--- src/rtl/bus_pkg.sv ---
`default_nettype none
// ============================================================================
// Module : bus_pkg
// Brief  : Shared constants and FSM encoding for the wired-OR datapath bus.
// Rev    : 1.0  initial release
// ============================================================================
package bus_pkg;

    localparam int BUS_SRCS = 16;
    localparam int BUS_W    = 32;
    localparam int ID_W     = 4;

    typedef enum logic [0:0] {
        ST_IDLE  = 1'b0,
        ST_GRANT = 1'b1
    } arb_state_t;

endpackage : bus_pkg
`default_nettype wire

--- src/rtl/bus_arbiter_if.sv ---
`default_nettype none
// ============================================================================
// Module : bus_arbiter_if
// Brief  : Request/grant and lane-gating bundle between sources and arbiter.
// Rev    : 1.0  initial release
// ============================================================================
interface bus_arbiter_if #(
    parameter int N = bus_pkg::BUS_SRCS,
    parameter int W = bus_pkg::BUS_W
) ();

    logic [N-1:0]             req;
    logic [N-1:0]             last;
    logic [N*W-1:0]           data_in;
    logic [N*W-1:0]           drive_out;
    logic [N-1:0]             gnt;
    logic [bus_pkg::ID_W-1:0] gnt_id;
    logic                     bus_busy;
    logic                     hold_timeout;

    // Arbiter side
    modport slave (
        input  req, last, data_in,
        output drive_out, gnt, gnt_id, bus_busy, hold_timeout
    );

    // Source side
    modport master (
        output req, last, data_in,
        input  drive_out, gnt, gnt_id, bus_busy, hold_timeout
    );

endinterface : bus_arbiter_if
`default_nettype wire

--- src/rtl/bus_arbiter_rr_pick.sv ---
`default_nettype none
// ============================================================================
// Module : rr_pick
// Brief  : Combinational round-robin picker; first eligible requester found
//          scanning upward from the pointer, wrapping N-1 -> 0.
// Rev    : 1.0  initial release
// ============================================================================
module rr_pick
    import bus_pkg::*;
#(
    parameter int N = BUS_SRCS
) (
    input  logic [N-1:0]    req_i,
    input  logic [ID_W-1:0] ptr_i,
    input  logic [N-1:0]    excl_i,
    output logic [N-1:0]    pick_o,
    output logic [ID_W-1:0] idx_o,
    output logic            valid_o
);

    logic [N-1:0]  w_cand;
    logic [ID_W:0] w_sum;

    assign w_cand = req_i & ~excl_i;

    always_comb begin
        pick_o  = '0;
        idx_o   = '0;
        valid_o = 1'b0;
        w_sum   = '0;
        for (int i = 0; i < N; i++) begin
            w_sum = {1'b0, ptr_i} + (ID_W+1)'(i);
            if (w_sum >= (ID_W+1)'(N)) begin
                w_sum = w_sum - (ID_W+1)'(N);
            end
            if (!valid_o && w_cand[w_sum[ID_W-1:0]]) begin
                valid_o                   = 1'b1;
                pick_o[w_sum[ID_W-1:0]]   = 1'b1;
                idx_o                     = w_sum[ID_W-1:0];
            end
        end
    end

endmodule : rr_pick
`default_nettype wire

--- src/rtl/bus_arbiter.sv ---
`default_nettype none
// ============================================================================
// Module : bus_arbiter
// Brief  : Round-robin source arbiter for the wired-OR datapath bus; grants
//          one source at a time and zeroes every ungranted lane.
// Rev    : 1.0  initial release
// ============================================================================
module bus_arbiter
    import bus_pkg::*;
#(
    parameter int N        = BUS_SRCS,
    parameter int W        = BUS_W,
    parameter int MAX_HOLD = 8
) (
    input  logic          clk,
    input  logic          reset,
    bus_arbiter_if.slave  bus
);

    arb_state_t      state_q, state_d;
    logic [ID_W-1:0] ptr_q, ptr_d;
    logic [7:0]      cnt_q, cnt_d;
    logic [N-1:0]    gnt_q, gnt_d;
    logic [ID_W-1:0] gnt_id_q, gnt_id_d;
    logic            hto_q, hto_d;

    logic [ID_W-1:0] w_next_ptr;
    logic [ID_W-1:0] w_pick_ptr;
    logic [N-1:0]    w_excl;
    logic [N-1:0]    w_pick;
    logic [ID_W-1:0] w_pick_idx;
    logic            w_pick_valid;
    logic            w_timeout;
    logic            w_release;

    assign w_next_ptr = (gnt_id_q == ID_W'(N-1)) ? '0 : gnt_id_q + 1'b1;

    // While granted, the picker already looks past the current owner so a
    // release can hand over in the same edge without an idle bubble.
    assign w_pick_ptr = (state_q == ST_GRANT) ? w_next_ptr : ptr_q;
    assign w_excl     = (state_q == ST_GRANT) ? gnt_q : '0;

    rr_pick #(.N(N)) u_pick (
        .req_i   (bus.req),
        .ptr_i   (w_pick_ptr),
        .excl_i  (w_excl),
        .pick_o  (w_pick),
        .idx_o   (w_pick_idx),
        .valid_o (w_pick_valid)
    );

    assign w_timeout = (cnt_q == 8'(MAX_HOLD));
    assign w_release = !bus.req[gnt_id_q] || bus.last[gnt_id_q] || w_timeout;

    always_comb begin
        state_d  = state_q;
        ptr_d    = ptr_q;
        cnt_d    = cnt_q;
        gnt_d    = gnt_q;
        gnt_id_d = gnt_id_q;
        hto_d    = 1'b0;
        case (state_q)
            ST_IDLE: begin
                if (w_pick_valid) begin
                    state_d  = ST_GRANT;
                    gnt_d    = w_pick;
                    gnt_id_d = w_pick_idx;
                    cnt_d    = 8'd1;
                end
            end
            ST_GRANT: begin
                if (w_release) begin
                    hto_d = w_timeout;
                    ptr_d = w_next_ptr;
                    if (w_pick_valid) begin
                        gnt_d    = w_pick;
                        gnt_id_d = w_pick_idx;
                        cnt_d    = 8'd1;
                    end else begin
                        state_d  = ST_IDLE;
                        gnt_d    = '0;
                        gnt_id_d = '0;
                        cnt_d    = 8'd0;
                    end
                end else begin
                    cnt_d = cnt_q + 8'd1;
                end
            end
            default: begin
                state_d  = ST_IDLE;
                gnt_d    = '0;
                gnt_id_d = '0;
                cnt_d    = 8'd0;
            end
        endcase
    end

    always_ff @(posedge clk) begin
        if (reset) begin
            state_q  <= ST_IDLE;
            ptr_q    <= '0;
            cnt_q    <= 8'd0;
            gnt_q    <= '0;
            gnt_id_q <= '0;
            hto_q    <= 1'b0;
        end else begin
            state_q  <= state_d;
            ptr_q    <= ptr_d;
            cnt_q    <= cnt_d;
            gnt_q    <= gnt_d;
            gnt_id_q <= gnt_id_d;
            hto_q    <= hto_d;
        end
    end

    assign bus.gnt          = gnt_q;
    assign bus.gnt_id       = gnt_id_q;
    assign bus.bus_busy     = (state_q == ST_GRANT);
    assign bus.hold_timeout = hto_q;

    // Lane gating keeps the OR-combined bus equal to the owner's data alone
    generate
        for (genvar gi = 0; gi < N; gi++) begin : g_lane
            assign bus.drive_out[gi*W +: W] = bus.data_in[gi*W +: W] & {W{gnt_q[gi]}};
        end
    endgenerate

endmodule : bus_arbiter
`default_nettype wire

--- src/flat_wrapper.sv ---
// flat-port wrapper written by rule: the top's interface ports become plain ports
module bus_arbiter_flat import bus_pkg::*;
#(
    parameter int N        = BUS_SRCS,
    parameter int W        = BUS_W,
    parameter int MAX_HOLD = 8
)
  (clk, reset, bus_req, bus_last, bus_data_in, bus_drive_out, bus_gnt, bus_gnt_id, bus_bus_busy, bus_hold_timeout);
  bus_arbiter_if #(.N(N), .W(W)) bus_i ();
  input  logic clk;
  input  logic reset;
  input wire logic [$bits(bus_i.req)-1:0] bus_req;
  input wire logic [$bits(bus_i.last)-1:0] bus_last;
  input wire logic [$bits(bus_i.data_in)-1:0] bus_data_in;
  output wire logic [$bits(bus_i.drive_out)-1:0] bus_drive_out;
  output wire logic [$bits(bus_i.gnt)-1:0] bus_gnt;
  output wire logic [$bits(bus_i.gnt_id)-1:0] bus_gnt_id;
  output wire logic [$bits(bus_i.bus_busy)-1:0] bus_bus_busy;
  output wire logic [$bits(bus_i.hold_timeout)-1:0] bus_hold_timeout;
  assign bus_i.req = bus_req;
  assign bus_i.last = bus_last;
  assign bus_i.data_in = bus_data_in;
  assign bus_drive_out = bus_i.drive_out;
  assign bus_gnt = bus_i.gnt;
  assign bus_gnt_id = bus_i.gnt_id;
  assign bus_bus_busy = bus_i.bus_busy;
  assign bus_hold_timeout = bus_i.hold_timeout;
  bus_arbiter #(.N(N), .W(W), .MAX_HOLD(MAX_HOLD)) u_core (.clk(clk), .reset(reset), .bus(bus_i));
endmodule
--- config.mk ---
export PLATFORM = asap7
export DESIGN_NAME = bus_arbiter_flat
export DESIGN_NICKNAME = d
export VERILOG_FILES = /design/src/rtl/bus_pkg.sv /design/src/rtl/bus_arbiter_if.sv /design/src/rtl/bus_arbiter_rr_pick.sv /design/src/rtl/bus_arbiter.sv /design/src/flat_wrapper.sv
export SDC_FILE = /design/constraint.sdc
export NUM_CORES = 1
export LEC_CHECK = 0
export BUFFER_PORTS_ARGS = -buffer_cell BUFx4_ASAP7_75t_R
export CORE_AREA = 1 1 35.9 36.1
export CORNER = TC
export CTS_CLUSTER_DIAMETER = 30
export DETAILED_ROUTE_END_ITERATION = 7
export DIE_AREA = 0 0 36.9 37.1
export PLACE_DENSITY_LB_ADDON = 0.05
export RECOVER_POWER = 100
export SLEW_MARGIN = 20
export SYNTH_ARGS = -nofsm -noshare
export SYNTH_HDL_FRONTEND = slang
export SYNTH_SLANG_ARGS = --single-unit
--- constraint.sdc ---
# times in ps, capacitances in fF
create_clock -name clk -period 679 [get_ports clk]
set_input_delay 67.9 -clock clk [delete_from_list [all_inputs] [get_ports clk]]
set_output_delay 67.9 -clock clk [all_outputs]
set_load 1 [all_outputs]
## After elaboration in Yosys (flattened, before gate mapping)

Index checks and enable logic that the tools add are counted.

| operators by class | value |
|---|---|
| reduce and logical (&&, ||, !) cells | 52 |
| shift-type cells | 0 |
| order comparisons | 49 |
| bitwise operators | 35 |
| $add $sub $neg | 33 |
| multipliers | 0 |
| mux-type cells | 150 |
| equal/unequal tests | 4 |
| div/mod/pow operators | 0 |

Operators by type and width:

| operator | count |
|---|---|
| bitwise AND 32 bit | 16 |
| 2-to-1 mux 16 bit | 20 |
| bitwise OR 16 bit | 15 |
| 2-to-1 mux 4 bit | 37 |
| less-than comparator 4 x 5 -> 1 bit, second input constant | 17 |
| greater-or-equal comparator 5 bit, second input constant | 15 |
| binary-select mux 1 bit (select 4 bit) | 18 |
| demux 1 bit (select 4 bit) | 16 |
| greater-or-equal comparator 4 x 1 -> 1 bit, second input constant | 16 |
| subtractor 4 x 1 -> 4 bit, second input constant | 16 |
| 2-to-1 mux 1 bit | 53 |
| adder 4 x 4 -> 5 bit, second input constant | 8 |
| case mux 16 bit (2 select lines) | 1 |
| logical AND 1 bit | 31 |
| adder 4 x 3 -> 5 bit, second input constant | 4 |
| bitwise AND 16 bit | 1 |
| zero test 1 bit | 16 |
| 2-to-1 mux 8 bit | 2 |
| inverter 16 bit | 1 |
| case mux 8 bit (2 select lines) | 1 |
| adder 4 x 2 -> 5 bit, second input constant | 2 |
| adder 8 x 1 -> 8 bit, second input constant | 1 |
| == test 8 x 4 -> 1 bit, second input constant | 1 |
| case mux 4 bit (2 select lines) | 1 |
| 10 further kinds | 14 |

| word-level totals | value |
|---|---|
| memory bits (read-only) | 0 |
| memories | 0 |
| bits in writable memories | 0 |
| bits in latches | 0 |
| bits in registers | 34 |
| bits of input ports | 546 |

## Depth between registers and ports, before layout

Gate-level depths: netlist of run 1.

| depth | value |
|---|---|
| word-level depth | 56 |
| depth in mapped cells | 18 |
| gate-level depth less buffers | 13 |

## Cells and area by module

Synthesis of run 1 repeated with hierarchy kept, for this count alone.

| second synthesis, totals | value |
|---|---|
| cell total of the unflattened synthesis | 1398 |
| area total of the unflattened synthesis | 137.037 um^2 |

By module, submodules not included:

| module | area each (um^2) | sequential area each (um^2) | cells each | times used |
|---|---|---|---|---|
| bus_arbiter | 76.326 | 9.914 | 808 | 1 |
| rr_pick | 60.711 | 0.000 | 590 | 1 |

## Worst setup path after synthesis of run 1

No wires, ideal clock.

| timing | value |
|---|---|
| path kind | reg2reg |
| start | register u_core.gnt_id_q[0] (netlist: u_core.bus.gnt_id[0]) |
| end | register u_core.gnt_q[6] (netlist: u_core.bus.gnt[6]) |
| data arrival time | 548.7 ps |
| cell stages (with the launch flop) | 18 |
| library setup time | 20.9 ps |
| period minus slack after synthesis | 569.6 ps |
| setup slack | 109.4 ps |
| data required time | 658.1 ps |
| path through | DFFHQNx1 BUFx6f XNOR2x1 AO21x2 BUFx6f AO32x1 OR4x1 OA211x2 NOR2x1 AND4x1 AND4x2 BUFx6f AND4x2 BUFx6f AO32x1 AO221x1 AOI211x1 AOI21x1 |

| between the ends | value |
|---|---|
| cells in the longest elaborated chain, start to end | 56 |

RTL lines:

| element | RTL line | source |
|---|---|---|
| from (decl) | bus_arbiter.sv:24 | `logic [ID_W-1:0] gnt_id_q, gnt_id_d;` |
| from (signal assigned) | bus_arbiter.sv:111 | `gnt_id_q <= gnt_id_d;` |
| parallel branches: the longest is 56 deep, another holds adder 4 x 1 -> 5 bit | - |  |
| to (signal assigned) | bus_arbiter.sv:110 | `gnt_q <= gnt_d;` |
| to (decl) | bus_arbiter.sv:23 | `logic [N-1:0] gnt_q, gnt_d;` |

Parallel ways; which one is timed is not known. The select of a mux whose other input is x is not followed.
A chain may end at the register's enable or synchronous reset.

## Final worst setup path of run 1

| timing | value |
|---|---|
| start | register u_core.gnt_id_q[1] (netlist: u_core.bus.gnt_id[1]) |
| end | register u_core.gnt_id_q[0] (netlist: u_core.bus.gnt_id[0]) |

| between the ends | value |
|---|---|
| cells in the longest elaborated chain, start to end | 56 |

RTL lines:

| element |
|---|
| parallel branches: the longest is 56 deep, another holds adder 4 x 1 -> 5 bit |

Parallel ways; which one is timed is not known. The select of a mux whose other input is x is not followed.

==> impl_results.md, run 1 <==
- Share of cells above drive strength 1: 0.775
- Rows: 129
- Crit path max fanout: 17
- Pins Over Slew Limit: 0
- DP Area: 250 sq um
- Yosys top cell by area: AND2x2
- Cell area after synthesis: 136 sq um
- Final wirelength: 13,300 um
- Worst Clk Skew: 4.28 ps
- CTS tree: built
- Post-synth top area share: 0.368
- First-pass GRT wire length: 16,700 um
- Avg Cell Area, Syn: 0.0990 sq um
- Slowest cell on crit path: AND4x1
- Fraction of registers with async set/reset: 0
- Status: complete, no violations
- Sw Share: 0.470
- Width of the chip: 36.9 um
- Reg power frac: 0.067
- Total track usage: 0.110
- Syn-to-layout area delta: 85.6%
- IO Pins: 1,080
- Flops & latches, synth: 34
- Hold WC Path Type: in -> reg
- Clock power frac: 0.035
- DR WL/cell: 4.90 um
- RSZ-0062 raised after global routing: no
- Crit Path Category: reg -> reg
- Synth cell types: 43
- Total gr overflow: 0
- Critical Path Source Type: flip-flop
- Core footprint: 1210 sq um
- Max transition margin: 0.268
- Final Cycle Share: 0.976
- Pre-antenna DRT Iters: 4
- Combinational share of power: 0.898
- Crit path DAT: 704 ps
- CP max stage delay: 87 ps
- Buffers on Ports: 1,079
- Remaining DRCs: 0
- Setup Viol. Count Final: 0
- CTS Hold Bufs: 0
- Setup Fix Bufs, Post-CTS: 0
- DIE HEIGHT: 37.1 um
- Final hold violations: 0
- Fill cells: 5,602
- Final Instance Area: 252 sq um
- Largest net degree at the start of global routing: 35
- CTS resizes: 0
- Worst-Margin Slew: 234 ps
- Vias/cell: 7.11
- Clock transition at the registers of the reported paths: 20 ps
- Register area share after synthesis: 0.0730
- Setup TNS: 0 ps
- Antenna Nets Post-Route: 0
- Num CTS Buffers: 5
- Synth Warn #: 1
- Critical Path End Type: flip-flop
- Syn_nets: 1,917
- Max clock buf depth: 2
- Syn Inst Count: 1,371
- Synth Flop Type: DFFHQNx1
- Peak supply drop: 1420 uV
- # clock sinks: 34
- F_max: 1510 MHz
- Worst-Skew Late Latency: 54 ps
- GP Congestion: 0.715
- Via count of the routed design: 19,300
- H-tree levels: 2
- Maxcap violations: 0
- Root buf cell: BUFx8
- Iter 0 DRT Violations: 363
- Final worst path period need: 662 ps
- Switch Pwr: 0.000748 W
- PwrDens: 6320 nW/um^2
- Vias in the first global route: 17,500
- N_diodes: 0
- Critical path cell sequence: BUFx3 -> NOR3x1 -> OR3x1 -> BUFx3 -> AO21x1 -> NAND2x1 -> OA211x2 -> OA211x2 -> AND4x2 -> AND4x1 -> OR4x1 -> NOR2x1 -> OR4x1 -> AOI21x1
- Leak pwr: 326 nW
- Total internal power: 0.000843 W
- Req. time, crit path: 720 ps
- Synth top area cells: AND2x2, DFFHQNx1, BUFx2
- Die Area: 1370 sq um
- Initial Utilization: 0.112
- Post-DP HPWL: 11,700 um
- Nets: 2,938
[power groups by stage]
stage | sequential, W | combinational [W] | clock [W]
floorplan | 0.0000994 | 0.000846 | 0
global placement | 0.000110 | 0.00145 | 0
detailed placement | 0.000109 | 0.00143 | 0
CTS | 0.000107 | 0.00144 | 0.0000581
global route | 0.000108 | 0.00148 | 0.0000602
finish | 0.000107 | 0.00143 | 0.0000562
[synth_stat cells, types with 6 or more instances]
| cell type | number |
|---|---|
| AND2x2 | 571 |
| BUFx2 | 114 |
| OA21x2 | 68 |
| AO21x1 | 67 |
| AO32x1 | 66 |
| AND3x1 | 65 |
| INVx1 | 56 |
| OR3x1 | 42 |
| DFFHQNx1 | 34 |
| NAND2x1 | 32 |
| OR4x1 | 30 |
| AO221x1 | 28 |
| AND4x1 | 21 |
| OA211x2 | 21 |
| AOI21x1 | 19 |
| AO22x1 | 17 |
| NOR2x1 | 16 |
| OAI21x1 | 13 |
| XNOR2x2 | 11 |
| OR2x2 | 10 |
| AOI211x1 | 7 |
| AOI22x1 | 7 |
| BUFx3 | 7 |
| AO222x2 | 6 |
[critical path: cells and delay by family (launching register included)]
family,cells,cell delay [ps]
buf+inv,2,68
simple gates,8,363
flops,1,71
compound gates,4,137
[cells in the final DEF, fill, tap and decap left out, types with 3 or more instances in the layout]
| cell type | instances |
|---|---|
| AO221x1 | 28 |
| AO211x2 | 4 |
| BUFx8 | 5 |
| INVx1 | 56 |
| OR2x2 | 10 |
| NAND2x1 | 32 |
| OA21x2 | 68 |
| AO21x1 | 67 |
| NOR3x1 | 4 |
| AND2x2 | 571 |
| OR4x1 | 30 |
| BUFx4 | 1079 |
| DFFHQNx1 | 34 |
| AOI211x1 | 7 |
| OR5x1 | 3 |
| OAI21x1 | 13 |
| AOI21x1 | 19 |
| AND5x1 | 4 |
| INVx2 | 4 |
| XNOR2x2 | 11 |
| OR3x1 | 42 |
| AO22x1 | 17 |
| AOI22x1 | 7 |
| AND3x1 | 65 |
| NOR2x1 | 16 |
| OA211x2 | 21 |
| AO32x1 | 66 |
| BUFx3 | 41 |
| BUFx2 | 18 |
| AOI221x1 | 3 |
| AO222x2 | 6 |
| AND4x1 | 21 |
| AO31x2 | 4 |
[state kept, by name, summed over array words and instances, names as in the netlist]
| register | count |
|---|---|
| u_core.bus.gnt_id | 4 |
| u_core.bus.bus_busy | 1 |
| u_core.ptr_q | 4 |
| u_core.cnt_q | 8 |
| u_core.bus.hold_timeout | 1 |
| u_core.bus.gnt | 16 |
[metrics by stage]
step           hold slack, ps  power (W)  worst slack, ps   util  std cells
6_report                 57.5    0.00159             16.5  0.208       2716
5_1_grt                  59.9    0.00165             1.23  0.208       2716
4_1_cts                  58.2    0.00160             23.0  0.207       2704
3_5_place_dp             71.4    0.00154             22.0  0.206       2696
3_3_place_gp             70.5    0.00156             18.8  0.206       2694
2_1_floorplan            66.6   0.000945              109      -       1371
[per-layer routing]
layer / track usage / routed length, um / vias to the layer above
M5: 0.0466 / 993 / 22
M4: 0.0822 / 2130 / 589
M2: 0.214 / 4550 / 9856
M3: 0.199 / 5510 / 2006
M1: - / - / 6820
M6: 0.0107 / 132 / 12
M7: 0 / 1 / -
[cell families (layout without fill, tap and decap cells)]
| kind of cell | Yosys count | after routing | synth area share |
|---|---|---|---|
| simple gates | 805 | 805 | 0.532 |
| xor+xnor | 12 | 12 | 0.0143 |
| compound gates | 335 | 335 | 0.291 |
| buf+inv | 185 | 1207 | 0.0898 |
| flops | 34 | 34 | 0.0730 |
[cell type report]
type / instances / area, sq um / share of cell area
Inverter: 60 / 2.68 / 0.0106
Timing Repair Buffer: 1139 / 115 / 0.457
Clock inverter: 3 / 0.248 / 0.000984
Multi-Input combinational cell: 1152 / 114 / 0.451
Tap cell: 323 / 9.42 / 0.0374
Sequential cell: 34 / 9.91 / 0.0393
Clock buffer: 5 / 0.875 / 0.00347
[worst paths after layout]
check | startpoint | end | slack (ps) | depth (start not counted)
min | reset | u_core.bus.gnt_id[0]$_SDFFE_PP0P_ | 58 | 2
max | u_core.bus.gnt_id[1]$_SDFFE_PP0P_ | u_core.bus.gnt_id[0]$_SDFFE_PP0P_ | 17 | 14
max reg2reg | u_core.bus.gnt_id[1]$_SDFFE_PP0P_ | u_core.bus.gnt_id[0]$_SDFFE_PP0P_ | 17 | 14
min reg2reg | u_core.cnt_q[3]$_SDFFE_PP0P_ | u_core.cnt_q[3]$_SDFFE_PP0P_ | 72 | 2
(Power assumes the default switching activity.)
==> run 2, diff against run 1 <==
CELL_PAD_IN_SITES_DETAIL_PLACEMENT = 1   (was default)
CELL_PAD_IN_SITES_GLOBAL_PLACEMENT = 1   (was default)
CORE_AREA = 1 1 36.4 36.6   (was 1 1 35.9 36.1)
DIE_AREA = 0 0 37.4 37.6   (was 0 0 36.9 37.1)
GPL_ROUTABILITY_DRIVEN = 0   (was default)
==> run 2 against run 1 <==
  * Non-clock buffer count grew 7
  * Critical path depth increased by 1
  * Worst hold slack worse by 2.1 ps
  * Sequential power is 5% higher
  * First-iteration DRC count fell by 25%
  * Critical endpoint is now u_core.bus.gnt[13]$_SDFFE_PP0P_
==> impl_results.md, run 2 (same netlist as run 1, synthesis figures left out) <==
- Status: complete, no violations
- Total gr overflow: 0
- DIE HEIGHT: 37.6 um
- Fill cells: 6,479
- Leak pwr: 327 nW
- Root buf cell: BUFx8
- Worst-Margin Slew: 225 ps
- Placed Cells: 2,716
- Num CTS Buffers: 5
- Hold WC Path Type: in -> reg
- Pre-CTS setup slack: 8.45 ps
- Vias/cell: 6.88
- Final worst slack: 27.9 ps
- Nets: 2,945
- Core footprint: 1250 sq um
- Origin of the critical flop-to-flop path: u_core.bus.bus_busy$_SDFF_PP0_
- Maxcap violations: 0
- # clock sinks: 34
- Remaining DRCs: 0
- Via count of the routed design: 18,800
- Antenna Nets Post-Route: 0
- Iter 0 DRT Violations: 272
- Pre-antenna DRT Iters: 5
- H-tree levels: 2
- Post-DP HPWL: 10,200 um
- Setup TNS: 0 ps
- Max transition margin: 0.298
- Crit path max fanout: 16
- Crit path DAT: 692 ps
- Width of the chip: 37.4 um
- Rows: 131
- Buffers on Ports: 1,079
- Most common cell after layout, fill and taps aside: BUFx4
- First-pass GRT wire length: 15,000 um
- Setup Viol. Count Final: 0
- DR WL/cell: 4.26 um
- Final Cycle Share: 0.959
- Critical path launch point: u_core.bus.bus_busy$_SDFF_PP0_
- F_max: 1540 MHz
- N_diodes: 0
- CTS tree: built
- Most frequent cells in the layout: BUFx4, AND2x2, OA21x2
- Peak supply drop: 1460 uV
- Worst-Skew Late Latency: 54 ps
- Syn-to-layout area delta: 86.2%
- Clock transition at the registers of the reported paths: 17 ps
- Final std cells w/o fill: 2,727
- Crit path to: u_core.bus.gnt[13]$_SDFFE_PP0P_
- Crit Path Category: reg -> reg
- Critical Path End Type: flip-flop
- Reg-to-Reg End: u_core.bus.gnt[13]$_SDFFE_PP0P_
- Critical Path Source Type: flip-flop
- Vias in the first global route: 17,900
- Largest net degree at the start of global routing: 35
- R2R depth: 15
- Worst Clk Skew: 4.68 ps
- Final worst path period need: 651 ps
- Share of cells above drive strength 1: 0.777
- Total track usage: 0.0945
- Final wirelength: 11,600 um
- Pins Over Slew Limit: 0
- Number of flip-flops in the largest register: 16
- Final hold violations: 0
- RSZ-0062 raised after global routing: no
- Initial Utilization: 0.109
- Die Area: 1410 sq um
- Req. time, crit path: 720 ps
- IO Pins: 1,080
- PwrDens: 6240 nW/um^2
- Flop-to-flop setup slack: 28 ps
- Max clock buf depth: 2
## run 2: critical path: stages (launching register included)
cell and delay (ps):
DFFHQNx2 82, AND2x2 46, AO21x2 43, BUFx2 40
AO211x2 40, AND2x2 29, OA211x2 35, NOR2x1 19
AND4x1 38, AND4x2 59, BUFx3 34, NAND3x2 22
NAND2x1 47, BUFx3 48, OR4x1 22, OA211x2 26
## run 2: worst min-delay path by stage
stage,startpoint,depth (start not counted),to,slack [ps]
5_1_grt,reset,2,u_core.cnt_q[7]$_SDFFE_PP0P_,59
6_report,reset,2,u_core.cnt_q[7]$_SDFFE_PP0P_,55
3_5_place_dp,u_core.cnt_q[3]$_SDFFE_PP0P_,2,u_core.cnt_q[3]$_SDFFE_PP0P_,72
2_1_floorplan,reset,1,u_core.bus.bus_busy$_SDFF_PP0_,67
3_3_place_gp,u_core.cnt_q[3]$_SDFFE_PP0P_,2,u_core.cnt_q[3]$_SDFFE_PP0P_,71
4_1_cts,reset,2,u_core.cnt_q[7]$_SDFFE_PP0P_,47
## run 2: repair_timing
| action | 4_1_cts | 5_1_grt |
|---|---|---|
| hold buffers | 0 | 0 |
| setup buffers | 0 | 2 |
| resized for setup | 0 | 4 |
| endpoints found under the setup margin | 0 | 15 |
## run 2: area by class of cell
type                            instances  area (sq um)  area share
Inverter                               60          2.68      0.0106
Clock inverter                          1        0.0729    0.000288
Sequential cell                        34          9.96      0.0394
Multi-Input combinational cell       1152           114       0.450
Clock buffer                            6         0.991     0.00392
Timing Repair Buffer                 1146           116       0.458
Tap cell                              328          9.56      0.0378
## run 2: stage by stage
step | hold slack [ps] | instance area, sq um | utilization | power [W]
2_1_floorplan | 66.6 | 136 | - | 0.000945
3_3_place_gp | 71.2 | 252 | 0.201 | 0.00155
3_5_place_dp | 71.8 | 252 | 0.201 | 0.00154
4_1_cts | 47.4 | 253 | 0.202 | 0.00160
5_1_grt | 59.3 | 253 | 0.202 | 0.00165
6_report | 55.4 | 253 | 0.202 | 0.00158
## run 2: where the power goes
| group | internal (W) | total (W) | switching, W |
|---|---|---|---|
| combinational | 0.000737 | 0.00141 | 0.000675 |
| sequential | 0.0000871 | 0.000112 | 0.0000245 |
| clock | 0.0000284 | 0.0000525 | 0.0000241 |
## run 2: per-layer routing
| layer | wire length [um] | track usage | vias up | part of all wire |
|---|---|---|---|---|
| M1 | - | - | 6833 | - |
| M2 | 3590 | 0.163 | 9428 | 0.31 |
| M3 | 4850 | 0.172 | 1895 | 0.42 |
| M4 | 2040 | 0.0827 | 578 | 0.18 |
| M5 | 1090 | 0.0504 | 18 | 0.094 |
| M6 | 51 | 0.00403 | 6 | 0.0044 |
| M7 | 0 | 0 | - | 0 |
